==> src/rtl/iter_flag_pkg.sv <==
// Shared definitions for the iteration/flag sequencer.
// Latency: n/a (package only).
// Backpressure: n/a (package only).
//
// Contents:
//   ITER_CNT_W_DEFAULT       default counter / limit width
//   ST_IDLE/ST_RUN/ST_DONE   sequencer state codes
//   state_e                  enum built on those codes
package iter_flag_pkg;

  localparam int ITER_CNT_W_DEFAULT = 16;

  localparam logic [1:0] ST_IDLE = 2'd0;
  localparam logic [1:0] ST_RUN  = 2'd1;
  localparam logic [1:0] ST_DONE = 2'd2;

  typedef enum logic [1:0] {
    S_IDLE = ST_IDLE,
    S_RUN  = ST_RUN,
    S_DONE = ST_DONE
  } state_e;

endpackage

==> src/rtl/iter_counter.sv <==
// Iteration counter with a latched limit and a terminal-match flag.
// Latency: cnt updates one cycle after load/clr/en; term is combinational from flops.
// Backpressure: none; en=0 simply holds the count.
//
// Ports:
//   clk, reset      clock, async active-low reset
//   load            latch limit_in and zero the count
//   limit_in        iteration limit to latch
//   clr             zero the count (wins over load and en)
//   en              advance the count by one
//   cnt             current count
//   term            next increment reaches the latched limit
module iter_counter
  import iter_flag_pkg::*;
#(
  parameter int CNT_W = ITER_CNT_W_DEFAULT
) (
  input  logic             clk,
  input  logic             reset,
  input  logic             load,
  input  logic [CNT_W-1:0] limit_in,
  input  logic             clr,
  input  logic             en,
  output logic [CNT_W-1:0] cnt,
  output logic             term
);

  localparam logic [CNT_W-1:0] ONE = CNT_W'(1);

  logic [CNT_W-1:0] cnt_q, cnt_d;
  logic [CNT_W-1:0] limit_q, limit_d;
  logic [CNT_W-1:0] cnt_inc;

  // The controller only advances while cnt < limit, so cnt+1 can never
  // overflow even when limit is the all-ones maximum.
  assign cnt_inc = cnt_q + ONE;

  always_comb begin
    cnt_d   = cnt_q;
    limit_d = limit_q;
    if (clr) begin
      cnt_d = '0;
    end else if (load) begin
      cnt_d   = '0;
      limit_d = limit_in;
    end else if (en) begin
      cnt_d = cnt_inc;
    end
  end

  always_ff @(posedge clk or negedge reset) begin
    if (!reset) begin
      cnt_q   <= '0;
      limit_q <= '0;
    end else begin
      cnt_q   <= cnt_d;
      limit_q <= limit_d;
    end
  end

  assign cnt  = cnt_q;
  assign term = (cnt_inc == limit_q);

endmodule

==> src/rtl/iter_flag_ctrl.sv <==
// Iteration sequencer that counts num_iter iterations after start, then strobes a 1 into a downstream flag; clear strobes a 0.
// Latency: start accepted at edge E0 -> flag_wrt/flag_data high after edge E0+N (+1 per stalled cycle); clear -> strobe next cycle.
// Backpressure: optional stall (ITER_FLAG_STALL_EN) freezes RUN; start outside IDLE is dropped and latched into err.
//
// Ports:
//   clk, reset   clock, async active-low reset
//   start        begin a sequence (accepted only in IDLE)
//   clear        abort, zero the count, write 0 into the flag, clear err
//   num_iter     iteration count, latched on accepted start
//   stall        hold RUN (exists only when ITER_FLAG_STALL_EN is defined)
//   busy         high in RUN cycles
//   iter_cnt     completed iterations of the current sequence
//   err          sticky: start seen while not IDLE
//   flag_wrt     one-cycle write strobe to the flag register
//   flag_data    data accompanying flag_wrt
// Configuration macro: ITER_FLAG_STALL_EN
module iter_flag_ctrl
  import iter_flag_pkg::*;
#(
  parameter int CNT_W = ITER_CNT_W_DEFAULT
) (
  input  logic             clk,
  input  logic             reset,
  input  logic             start,
  input  logic             clear,
  input  logic [CNT_W-1:0] num_iter,
`ifdef ITER_FLAG_STALL_EN
  input  logic             stall,
`endif
  output logic             busy,
  output logic [CNT_W-1:0] iter_cnt,
  output logic             err,
  output logic             flag_wrt,
  output logic             flag_data
);

  state_e state_q, state_d;
  logic   busy_q, busy_d;
  logic   err_q, err_d;
  logic   flag_wrt_q, flag_wrt_d;
  logic   flag_data_q, flag_data_d;

  logic   cnt_load, cnt_clr, cnt_en;
  logic   cnt_term;
  logic   advance;

`ifdef ITER_FLAG_STALL_EN
  assign advance = ~stall;
`else
  assign advance = 1'b1;
`endif

  iter_counter #(
    .CNT_W (CNT_W)
  ) u_counter (
    .clk      (clk),
    .reset    (reset),
    .load     (cnt_load),
    .limit_in (num_iter),
    .clr      (cnt_clr),
    .en       (cnt_en),
    .cnt      (iter_cnt),
    .term     (cnt_term)
  );

  always_comb begin
    state_d     = state_q;
    err_d       = err_q;
    flag_wrt_d  = 1'b0;
    flag_data_d = 1'b0;
    cnt_load    = 1'b0;
    cnt_clr     = 1'b0;
    cnt_en      = 1'b0;

    if (clear) begin
      // Abort from any state, outranking a simultaneous start.
      state_d    = S_IDLE;
      cnt_clr    = 1'b1;
      err_d      = 1'b0;
      flag_wrt_d = 1'b1;
    end else begin
      unique case (state_q)
        S_IDLE: begin
          if (start) begin
            cnt_load = 1'b1;
            if (num_iter == '0) begin
              // Zero-length sequence skips RUN and completes immediately.
              state_d     = S_DONE;
              flag_wrt_d  = 1'b1;
              flag_data_d = 1'b1;
            end else begin
              state_d = S_RUN;
            end
          end
        end
        S_RUN: begin
          if (start) begin
            err_d = 1'b1;
          end
          if (advance) begin
            cnt_en = 1'b1;
            if (cnt_term) begin
              state_d     = S_DONE;
              flag_wrt_d  = 1'b1;
              flag_data_d = 1'b1;
            end
          end
        end
        S_DONE: begin
          if (start) begin
            err_d = 1'b1;
          end
          state_d = S_IDLE;
        end
        default: begin
          state_d = S_IDLE;
        end
      endcase
    end

    // busy is registered alongside the state so it mirrors RUN exactly.
    busy_d = (state_d == S_RUN);
  end

  always_ff @(posedge clk or negedge reset) begin
    if (!reset) begin
      state_q     <= S_IDLE;
      busy_q      <= 1'b0;
      err_q       <= 1'b0;
      flag_wrt_q  <= 1'b0;
      flag_data_q <= 1'b0;
    end else begin
      state_q     <= state_d;
      busy_q      <= busy_d;
      err_q       <= err_d;
      flag_wrt_q  <= flag_wrt_d;
      flag_data_q <= flag_data_d;
    end
  end

  assign busy      = busy_q;
  assign err       = err_q;
  assign flag_wrt  = flag_wrt_q;
  assign flag_data = flag_data_q;

endmodule

==> config.mk <==
export PLATFORM = asap7
export DESIGN_NAME = iter_flag_ctrl
export DESIGN_NICKNAME = d
export VERILOG_FILES = /design/src/rtl/iter_flag_pkg.sv /design/src/rtl/iter_counter.sv /design/src/rtl/iter_flag_ctrl.sv
export SDC_FILE = /design/constraint.sdc
export NUM_CORES = 1
export LEC_CHECK = 0
export BUFFER_PORTS_ARGS = -buffer_cell BUFx2_ASAP7_75t_R
export CAP_MARGIN = 20
export CORE_MARGIN = 1.5
export CORE_UTILIZATION = 50
export CORNER = WC
export DETAILED_ROUTE_END_ITERATION = 16
export PLACE_DENSITY_LB_ADDON = 0.1
export SLEW_MARGIN = 20
export SYNTH_ARGS = -nofsm -noshare
export SYNTH_HDL_FRONTEND = slang
export SYNTH_SLANG_ARGS = --single-unit
==> constraint.sdc <==
# times in ps, capacitances in fF
create_clock -name clk -period 1015 [get_ports clk]
set_input_delay 203 -clock clk [delete_from_list [all_inputs] [get_ports clk]]
set_output_delay 203 -clock clk [all_outputs]
set_load 1 [all_outputs]
### Word-level counts from Yosys, hierarchy flattened

Index checks and enable logic that the tools add are counted.

* shift operators: 0
* divide/modulo/power cells: 0
* multipliers: 0
* add/sub/neg operators: 1
* reduce and logical (&&, ||, !) cells: 8
* bitwise operators: 1
* $lt $le $gt $ge: 0
* equal/unequal tests: 4
* muxes and demuxes: 23

Operators by type and width (count)
* $mux 16: 3
* $add 16x1->16 const B: 1
* $eq 16x16->1: 1
* $logic_not 16->1: 1
* $mux 1: 14
* $mux 2: 4
* $eq 2x1->1 const B: 2
* $pmux 2 s2: 1
* $reduce_and 2->1: 2
* $reduce_bool 2->1: 2
* $reduce_bool 3->1: 1
* $eq 2x2->1 const B: 1
* $logic_not 2->1: 1
* $pmux 1 s2: 1
* $reduce_or 2->1: 1
* $not 1->1: 1

* word-level logic and storage cells: 44
* latch bits: 0
* memories kept: 0
* memory bits (read-only): 0
* output and inout port bits: 20
* bits in registers: 38
* input port bits: 20
* memory bits (writable): 0

### Logic depth before layout (Yosys ltp)

Gate-level depths: netlist of run 1.

* depth in word-level cells: 6
* gate-level depth with buffers: 9
* depth with buffers taken out: 6

### Hierarchy

A second synthesis of run 1 with hierarchy kept.

* cells, all modules: 247
* area, all modules: 34.496 sq um

By module, submodules not included
* iter_counter: times used 1, seq. area each 12.131 sq um, area each 30.749 sq um, cells an instance 219
* iter_flag_ctrl: times used 1, seq. area each 1.516 sq um, area each 3.747 sq um, cells an instance 28

### Worst setup path after synthesis of run 1

OpenSTA, ideal clock, no wires.

* kind: reg2reg
* start: register u_counter.cnt_q[3] (netlist: u_counter.cnt[3])
* end: register flag_wrt_q (netlist: flag_wrt)
* stages on the path, launching flop included: 10
* data required time: 979.2 ps
* slack: 461.4 ps
* period minus slack after synthesis: 553.6 ps
* arrival: 517.9 ps
* library setup time: 35.8 ps
* cell sequence: DFFASRHQNx1 > BUFx6f > OR5x1 > BUFx6f > BUFx3 > NOR2x1 > AO211x2 > AND5x1 > AND5x1 > AO221x1

* word-level cells in the longest chain between the ends: 5

RTL lines
* from (decl): RTL line iter_counter.sv:30 `logic [CNT_W-1:0] cnt_q, cnt_d;`
* from (signal assigned): RTL line iter_counter.sv:56 `cnt_q <= cnt_d;`
* $add 16x1->16: RTL line iter_counter.sv:36 `assign cnt_inc = cnt_q + ONE;`
* $eq 16x16->1: RTL line iter_counter.sv:62 `assign term = (cnt_inc == limit_q);`
* $mux 1: RTL line iter_flag_ctrl.sv:102 `if (cnt_term) begin`
* $pmux 1 s2: RTL line iter_flag_ctrl.sv:82 `unique case (state_q)`
* $mux 1: RTL line iter_flag_ctrl.sv:75 `if (clear) begin`
* net flag_wrt_d: RTL line iter_flag_ctrl.sv:40 `logic flag_wrt_q, flag_wrt_d;`
* to (signal assigned): RTL line iter_flag_ctrl.sv:136 `flag_wrt_q <= flag_wrt_d;`
* to (decl): RTL line iter_flag_ctrl.sv:40

The timed path passes the listed nets, and every way through them passes these cells.
A chain may end at the register's enable or synchronous reset.

### Final worst setup path of run 1

* start: register u_counter.cnt_q[1] (netlist: u_counter.cnt[1])
* end: register flag_wrt_q (netlist: flag_wrt)

Same word-level chain as after synthesis.

==> results of run 1 <==
## worst max-delay path, stage by stage, from the launching register on
cell and delay [ps]:
DFFASRHQNx1 146, OR5x1 167, OR4x1 115, OR3x1 67
AOI22x1 24, AND5x1 70, AO221x1 45
## layout make-up
class / count / area share
clock buffer: 7 / 0.0168
inverter: 31 / 0.0320
multi-input combinational: 180 / 0.471
sequential: 36 / 0.322
tap: 62 / 0.0426
tie: 36 / 0.0371
timing repair buffer: 42 / 0.0784
## Yosys cell counts, drive strengths merged (8+ instances only)
cell	number
AO32	8
XNOR2	19
DFFASRHQN	36
AND2	13
OR4	8
OR3	18
BUF	28
INV	31
NAND2	11
OAI21	8
NOR2	13
AO21	24
## worst paths after layout
kind	startpoint	to	cells after the start
min	reset	u_counter.limit_q[1]	1
min reg2reg	u_counter.cnt[3]	u_counter.cnt[3]	1
max reg2reg	u_counter.cnt[1]	flag_wrt	6
max	u_counter.cnt[1]	flag_wrt	6
max in group asynchronous	reset	u_counter.limit_q[10]	2
min in group clk	u_counter.cnt[3]	u_counter.cnt[3]	1
## metal layers
layer,global-route usage,vias to the layer above,wire (um)
M1,-,1024,-
M2,0.177,1524,312
M3,0.130,165,353
M4,0.0188,25,84
M5,0.0185,2,19
M6,0,0,0
M7,0,-,0
## logic make-up (layout without fill, tap and decap cells)
kind of cell	after synthesis	count (layout)	share of synthesized area
other	1	36	0.00117
buffers and inverters	59	80	0.0977
AOI/OAI and AO/OA	59	59	0.179
and+or+nand+nor	98	98	0.257
xor gates and xnor gates	23	23	0.0988
DFF	36	36	0.366
## metrics by stage
step,instances,util
2_1_floorplan,311,-
3_3_place_gp,385,0.575
3_5_place_dp,385,0.575
4_1_cts,392,0.585
5_1_grt,394,0.590
6_report,394,0.590
## sequential cells by signal (all words and copies together), names as in the netlist
register	flops
u_counter.cnt	16
flag_wrt	1
flag_data	1
busy	1
err	1
u_counter.limit_q	16
## placed cells by master (no fill, tap or decap), types with 4 or more instances in the layout
master / synthesis / final
BUFx2: 23 / 45
DFFASRHQNx1: 36 / 36
TIEHIx1: 1 / 36
INVx1: 31 / 31
AO21x1: 24 / 24
XNOR2x2: 19 / 19
OR3x1: 18 / 18
NOR2x1: 13 / 13
AND2x2: 13 / 13
NAND2x1: 11 / 11
OR4x1: 8 / 8
OAI21x1: 8 / 8
AO32x1: 8 / 8
OR2x2: 6 / 6
AND5x1: 6 / 6
AND4x1: 6 / 6
OA21x2: 6 / 6
OR5x1: 5 / 5
AND3x1: 5 / 5
XOR2x2: 4 / 4
NOR3x1: 4 / 4
## power by group
part           total (mW)  switching, mW  leakage [nW]  internal, mW
clock              0.0200         0.0109          11.3       0.00912
sequential         0.0315        0.00417          74.7        0.0273
combinational      0.0259         0.0116           331        0.0140
==> metrics.txt, run 1 <==
# Max-Cap Violations=0; synth warn=1; Post-Synthesis Cells=276; Max VDD drop=522 uV; Final TNS setup=0 ps; worst hold slack=108 ps; remaining routing DRC violations=0; Via-to-Cell Ratio=6.95; hold-fix buffers at CTS=0; Rel. slew slack=0.248; worst-path fanout max=19; Tot Pwr=77.5 uW; Seq/Total Area, Yosys=0.366; Pwr Density=1830 nW/um^2; worst slew pin tran=241 ps; Worst-Skew Late Latency=79 ps; I/O Buffers=39; TritonCTS clock tree=done; Critical Path Sink Type=flop; clock root buffer=BUFx2; Post-synth ARST share=1.00; # setup viols final=0; final net count=352; worst hold path type=input port to asynchronous set/reset pin; Reg clk slew, reported paths=53 ps; # H-tree levels=2; minimum clock period after layout=666 ps; synth top area cells=DFFASRHQNx1, XNOR2x2, AO21x1, BUFx2, OR3x1; clock buffer depth=2; Final Skew=8.10 ps; Hold Fails Final Rpt=0; largest net degree at the start of global routing=37; Setup Buffers After CTS=0; setup slack at placement=364 ps; max frequency=1500 MHz; Die ar.=135 um^2; R2R setup slack=349 ps; I/O pin count=40; CP Class=flop to flop; post-cts resize count=0; share of the synthesized area in the top cell type=0.366; worst path arrival time=719 ps; Total Routing Usage GR=0.0703; clk sink count=36; final worst-path cycle share=0.656; via count=2740; Synth area leader=DFFASRHQNx1; chip width=11.6 um; post-DP HPWL=597 um; commonest register cell after synthesis=DFFASRHQNx1; area taken by multi-input logic gates=20.0 um^2; row count=31; leakage=417 nW; Die Span Y=11.6 um; synthesis-stage register bit count=36; first-pass GRT wire length=1.24 mm; CTS buffer count=5; diodes inserted=0; Routed WL=770 um; share of cells above drive strength 1=0.310; Starting Density=0.519; total gr overflow=0; synth unique cells=32; CP startpoint kind=flop; Critical Path RT=1068 ps; drt first pass iters=4; drt wl/cell=1.95 um; Setup WS post-layout=349 ps; RSZ-0062 raised after global routing=false; DRT antenna net count=0; Final Wtd Congestion=0.606; Final Instance Area=42.4 um^2; synthesized area per cell=0.135 um^2; register area=13.6 um^2; DR iter-0 viols=95; Area growth, synth to finish=13.6%; Slew Limit Fails=0; status=completed; Core ar.=71.9 um^2; Post-Syn Area=37.3 um^2; Fillers=415; Placed Area=41.3 um^2; vias in the first global route=2452
No activity file was read; power rests on OpenSTA's default activity.
==> inputs of run 2 (changes only) <==
ABC_AREA = 1   (was default)
clock period = 680 ps   (was 1015 ps; I/O delays follow)
==> run 2 against run 1 <==
  * First-iteration DRC count fell by 39%
  * Area after synthesis is 9.6% higher
  * Clock skew up 1.1 ps
  * Critical path type unchanged
  * Non-clock buffer count is 1 lower
  * Die area grew 7.1%
  * Worst hold slack got worse by 64 ps
==> metrics.txt, run 2 <==
status=completed; most common cell after layout, fill and taps aside=BUFx2; Post-synth ARST share=1.00; Die Span Y=12.0 um; Setup Buffers After CTS=0; row count=33; worst path arrival time=634 ps; post-DP HPWL=672 um; Via-to-Cell Ratio=6.52; post-cts resize count=0; Pwr Density=2370 nW/um^2; vias in the first global route=2649; total gr overflow=0; Post-Synthesis Cells=320; Critical Path Sink Type=flop; Slew Limit Fails=0; # H-tree levels=2; worst hold path type=input port to asynchronous set/reset pin; Tot Pwr=111 uW; fraction of the mapped netlist area in simple logic gates=0.337; # setup viols final=0; worst slew pin tran=197 ps; share of the synthesized area in the top cell type=0.333; remaining routing DRC violations=0; Die ar.=145 um^2; adder-cell share of the synthesized area=0; chip width=12.0 um; Post-Syn Area=40.9 um^2; Total Routing Usage GR=0.0719; max frequency=1710 MHz; CP startpoint kind=flop; DR iter-0 viols=58; Max VDD drop=920 uV; clk sink count=36; worst r2r dst=flag_wrt; Core ar.=80.4 um^2; crit path from=u_counter.cnt[1]; minimum clock period after layout=583 ps; Seq/Total Area, Yosys=0.333; Final Wtd Congestion=0.589; synthesized area per cell=0.128 um^2; Final TNS setup=0 ps; drt first pass iters=2; Final Instance Area=46.6 um^2; most frequent cell after synthesis=NOR2x1; routing usage on M4=0.0208; top post-synthesis cells by count=NOR2x1, INVx1, DFFASRHQNx1; drt wl/cell=1.87 um; commonest register cell after synthesis=DFFASRHQNx1; I/O Buffers=39; hold-fix buffers at CTS=0; Worst R2R Path Depth=11; clock root buffer=BUFx2; GR Util M3=0.140; share of cells above drive strength 1=0.230; synth warn=1; Routed WL=841 um; GRT Max-Usage Layer=M2; R2R Path Start=u_counter.cnt[1]; synthesis-stage register bit count=36; Starting Density=0.509; final net count=402; CTS buffer count=5; CP peak stage delay=158 ps; TritonCTS clock tree=done; Reg clk slew, reported paths=61 ps; CP Class=flop to flop; compound-gate portion of the synthesized area=0.200; first-pass GRT wire length=1.36 mm; Rel. slew slack=0.385; # Max-Cap Violations=0; synth top area cells=DFFASRHQNx1, NOR2x1, NAND2x1, AOI21x1, NAND3x1; DRT antenna net count=0; main combinational cell family by area after synthesis=simple AND/OR/NAND/NOR gates; Area growth, synth to finish=13.9%; final worst-path cycle share=0.857; most frequent cells in the layout=BUFx2, NOR2x1, INVx1, DFFASRHQNx1, TIEHIx1; Hold Fails Final Rpt=0; Final Skew=9.19 ps; cell breakdown of the critical path=NOR2x2 > NAND2x2 > NOR2x2 > NAND3x1 > INVx2 > NOR2x1 > XOR2x1 > NAND3x1 > NOR2x1 > AOI21x1 > NAND2x2; R2R setup slack=97 ps; diodes inserted=0; via count=2927; leakage=437 nW; Critical Path RT=731 ps; Synth area leader=DFFASRHQNx1; clock buffer depth=2; I/O pin count=40; Placed Area=45.5 um^2; Fillers=484; largest net degree at the start of global routing=37; CP max-delay cell=DFFASRHQNx1; RSZ-0062 raised after global routing=false; synth unique cells=30; Worst-Skew Late Latency=82 ps; xor/xnor cell area share of the yosys netlist=0.0317; GR M2 Demand/Resource=0.174; worst-path fanout max=7
## run 2: cell types whose count changed in the layout (fill, tap and decap cells not counted), moves of 10 or more
cell / change
NOR2x1: +30
AOI21x1: +21
INVx1: +11
OR3x1: -17
NAND3x1: +10
XNOR2x2: -18
NAND2x1: +19
## run 2: per-stage QoR
stage / hold WS (ps) / cells / worst slack [ps] / util
2_1_floorplan: 108 / 355 / 192 / -
3_3_place_gp: 108 / 439 / 113 / 0.567
3_5_place_dp: 108 / 439 / 102 / 0.567
4_1_cts: 59.7 / 447 / 95.5 / 0.576
5_1_grt: 40.6 / 449 / 69.2 / 0.580
6_report: 43.6 / 449 / 96.9 / 0.580
## run 2: area by class of cell
cell class	instances	area [um^2]	area share
multi-input combinational	212	23.2	0.499
sequential	36	13.6	0.293
timing repair buffer	41	3.19	0.0685
inverter	50	2.30	0.0494
tap	66	1.92	0.0413
tie	36	1.57	0.0338
clock buffer	6	0.569	0.0122
clock inverter	2	0.160	0.00344
## run 2: cells by family after synthesis
kind of cell           after synthesis
buffers and inverters               71
other                                1
AND/OR/NAND/NOR                    131
AO/OA/AOI/OAI                       73
XOR/XNOR                             8
flip-flops                          36
## run 2: power breakdown
| group | internal, mW | total, mW | leakage (nW) | switching, mW |
|---|---|---|---|---|
| clock network | 0.0119 | 0.0303 | 11.4 | 0.0184 |
| logic | 0.0152 | 0.0344 | 351 | 0.0189 |
| registers | 0.0398 | 0.0459 | 74.2 | 0.00603 |
## run 2: how the worst max path moves through the flow
stage                     endpoint  cells past startpoint
after floorplan           flag_wrt                     12
after global placement    flag_wrt                     12
after detailed placement  flag_wrt                     11
after CTS                 flag_wrt                     11
after global routing      flag_wrt                     11
final                     flag_wrt                     11
## run 2: routing by layer
| layer | vias to the layer above | routed length, um | share of wire |
|---|---|---|---|
| M7 | - | 0 | 0 |
| M4 | 20 | 70 | 0.083 |
| M2 | 1645 | 362 | 0.43 |
| M3 | 140 | 394 | 0.47 |
| M1 | 1122 | - | - |
| M6 | 0 | 0 | 0 |
| M5 | 0 | 13 | 0.015 |
## run 2: critical path: cells and delay by family (launching register included)
kind / cells / cell delay [ps]
flops: 1 / 158
buf+inv: 1 / 17
compound gates: 1 / 24
simple gates: 8 / 304
xor+xnor: 1 / 46
==> inputs of run 3 (changes only) <==
CORE_UTILIZATION = 30   (was 50)
==> run 3 against run 2 <==
  * Sequential power hardly changed
  * Maximum frequency hardly changed
  * Via count is 2.3% lower
  * Setup slack better by 0.45 ps
  * Highest routed layer unchanged
  * Largest cell class unchanged
  * Clock skew is 4.6 ps lower
  * Non-clock buffer count stayed put
  * Total power is 4.3% higher
  * Clock-buffer cell count is 1 higher
==> metrics.txt, run 3 (synthesis gave the netlist of run 2 again) <==
Final TNS setup=0 ps; Via-to-Cell Ratio=6.14; worst path arrival time=636 ps; share of cells above drive strength 1=0.228; drt first pass iters=3; Worst R2R Path Depth=12; final worst-path cycle share=0.857; clock buffer depth=2; Final Wtd Congestion=0.526; hold path start=clear; Starting Density=0.309; worst hold endpoint=flag_data; cell breakdown of the critical path=NOR2x2 > NAND2x2 > NOR2x2 > NAND2x2 > OAI21x1 > NAND3x1 > NAND2x1 > NOR2x1 > NAND2x1 > NOR2x1 > AOI21x1 > NAND2x2; Setup Buffers After CTS=0; chip width=14.7 um; Setup WS post-layout=97.4 ps; Die Span Y=14.7 um; # Max-Cap Violations=0; Area growth, synth to finish=15.0%; Final Instance Area=47.1 um^2; largest net degree at the start of global routing=20; max frequency=1720 MHz; row count=42; Routed WL=963 um; most frequent cells in the layout=NOR2x1, INVx1, BUFx2, DFFASRHQNx1, TIEHIx1; vias in the first global route=2725; Die ar.=215 um^2; Hold Path Depth=2; Worst-Skew Late Latency=81 ps; # setup viols final=0; most common cell after layout, fill and taps aside=NOR2x1; Slew Limit Fails=0; via count=2861; I/O Buffers=39; minimum clock period after layout=583 ps; Critical Path RT=733 ps; post-DP HPWL=772 um; worst-path fanout max=7; R2R Path Start=u_counter.cnt[1]; worst slew pin tran=155 ps; RSZ-0062 raised after global routing=false; hold-fix buffers at CTS=0; CTS buffer count=5; total gr overflow=0; worst hold path type=input port to flop; Core ar.=132 um^2; clock root buffer=BUFx4; # H-tree levels=2; TritonCTS clock tree=done; clk sink count=36; Max VDD drop=811 uV; CP max-delay cell=DFFASRHQNx1; CP peak stage delay=151 ps; DRT antenna net count=0; status=completed; Final Skew=4.61 ps; post-cts resize count=0; Critical Path Sink Type=flop; I/O pin count=40; leakage=435 nW; diodes inserted=0; CP Class=flop to flop; first-pass GRT wire length=1.52 mm; drt wl/cell=2.07 um; worst r2r dst=flag_wrt; R2R setup slack=97 ps; Hold Fails Final Rpt=0; CP dominant cell by count=NAND2x2; final net count=402; remaining routing DRC violations=0; Rel. slew slack=0.517; Total Routing Usage GR=0.0569; CP startpoint kind=flop; setup slack at placement=91.0 ps; Pwr Density=2450 nW/um^2; DR iter-0 viols=49; Placed Area=46.2 um^2; Reg clk slew, reported paths=33 ps
run 3: metrics by stage:
step / std cells / hold slack [ps] / utilization / total power, mW
floorplan: 355 / 108 / - / 0.0745
global placement: 459 / 107 / 0.349 / 0.0817
detailed placement: 459 / 108 / 0.349 / 0.0815
CTS: 466 / 66.9 / 0.356 / 0.117
global route: 466 / 63.7 / 0.356 / 0.121
finish: 466 / 69.7 / 0.356 / 0.115
run 3: worst max-delay path by stage:
stage | from | endpoint | slack, ps | depth (start not counted)
2_1_floorplan | u_counter.cnt[2] | flag_wrt | 192 | 12
6_report | u_counter.cnt[1] | flag_wrt | 97 | 12
3_5_place_dp | u_counter.cnt[1] | flag_wrt | 91 | 12
5_1_grt | u_counter.cnt[1] | flag_wrt | 67 | 12
3_3_place_gp | u_counter.cnt[1] | flag_wrt | 96 | 12
4_1_cts | u_counter.cnt[1] | flag_wrt | 90 | 12
run 3: per-layer routing:
| layer | wire length, um | GRT usage | up-vias |
|---|---|---|---|
| M7 | 0 | 0 | - |
| M6 | 0 | 0 | 0 |
| M2 | 453 | 0.142 | 1615 |
| M5 | 19 | 0.0129 | 0 |
| M1 | - | - | 1122 |
| M4 | 65 | 0.0209 | 14 |
| M3 | 423 | 0.103 | 110 |
run 3: layout make-up:
type                            instances  area, um^2
Sequential cell                        36        13.6
Clock buffer                            7       0.860
Fill cell                             690        85.2
Inverter                               50        2.30
Multi-Input combinational cell        212        23.2
Timing Repair Buffer                   41        2.99
Tie cell                               36        1.57
Tap cell                               84        2.45
run 3: where the power goes:
part	internal, mW	switching [mW]	leakage [nW]	total, mW
Combinational	0.0149	0.0191	346	0.0343
Sequential	0.0399	0.00604	74.2	0.0461
Clock	0.0181	0.0168	14.9	0.0349
Total	0.0729	0.0420	435	0.115
run 3: worst max-delay path, delay by kind of cell (launching register included):
family,cells,cell delay [ps]
and+or+nand+nor,10,347
DFF,1,151
AOI/OAI and AO/OA,2,52
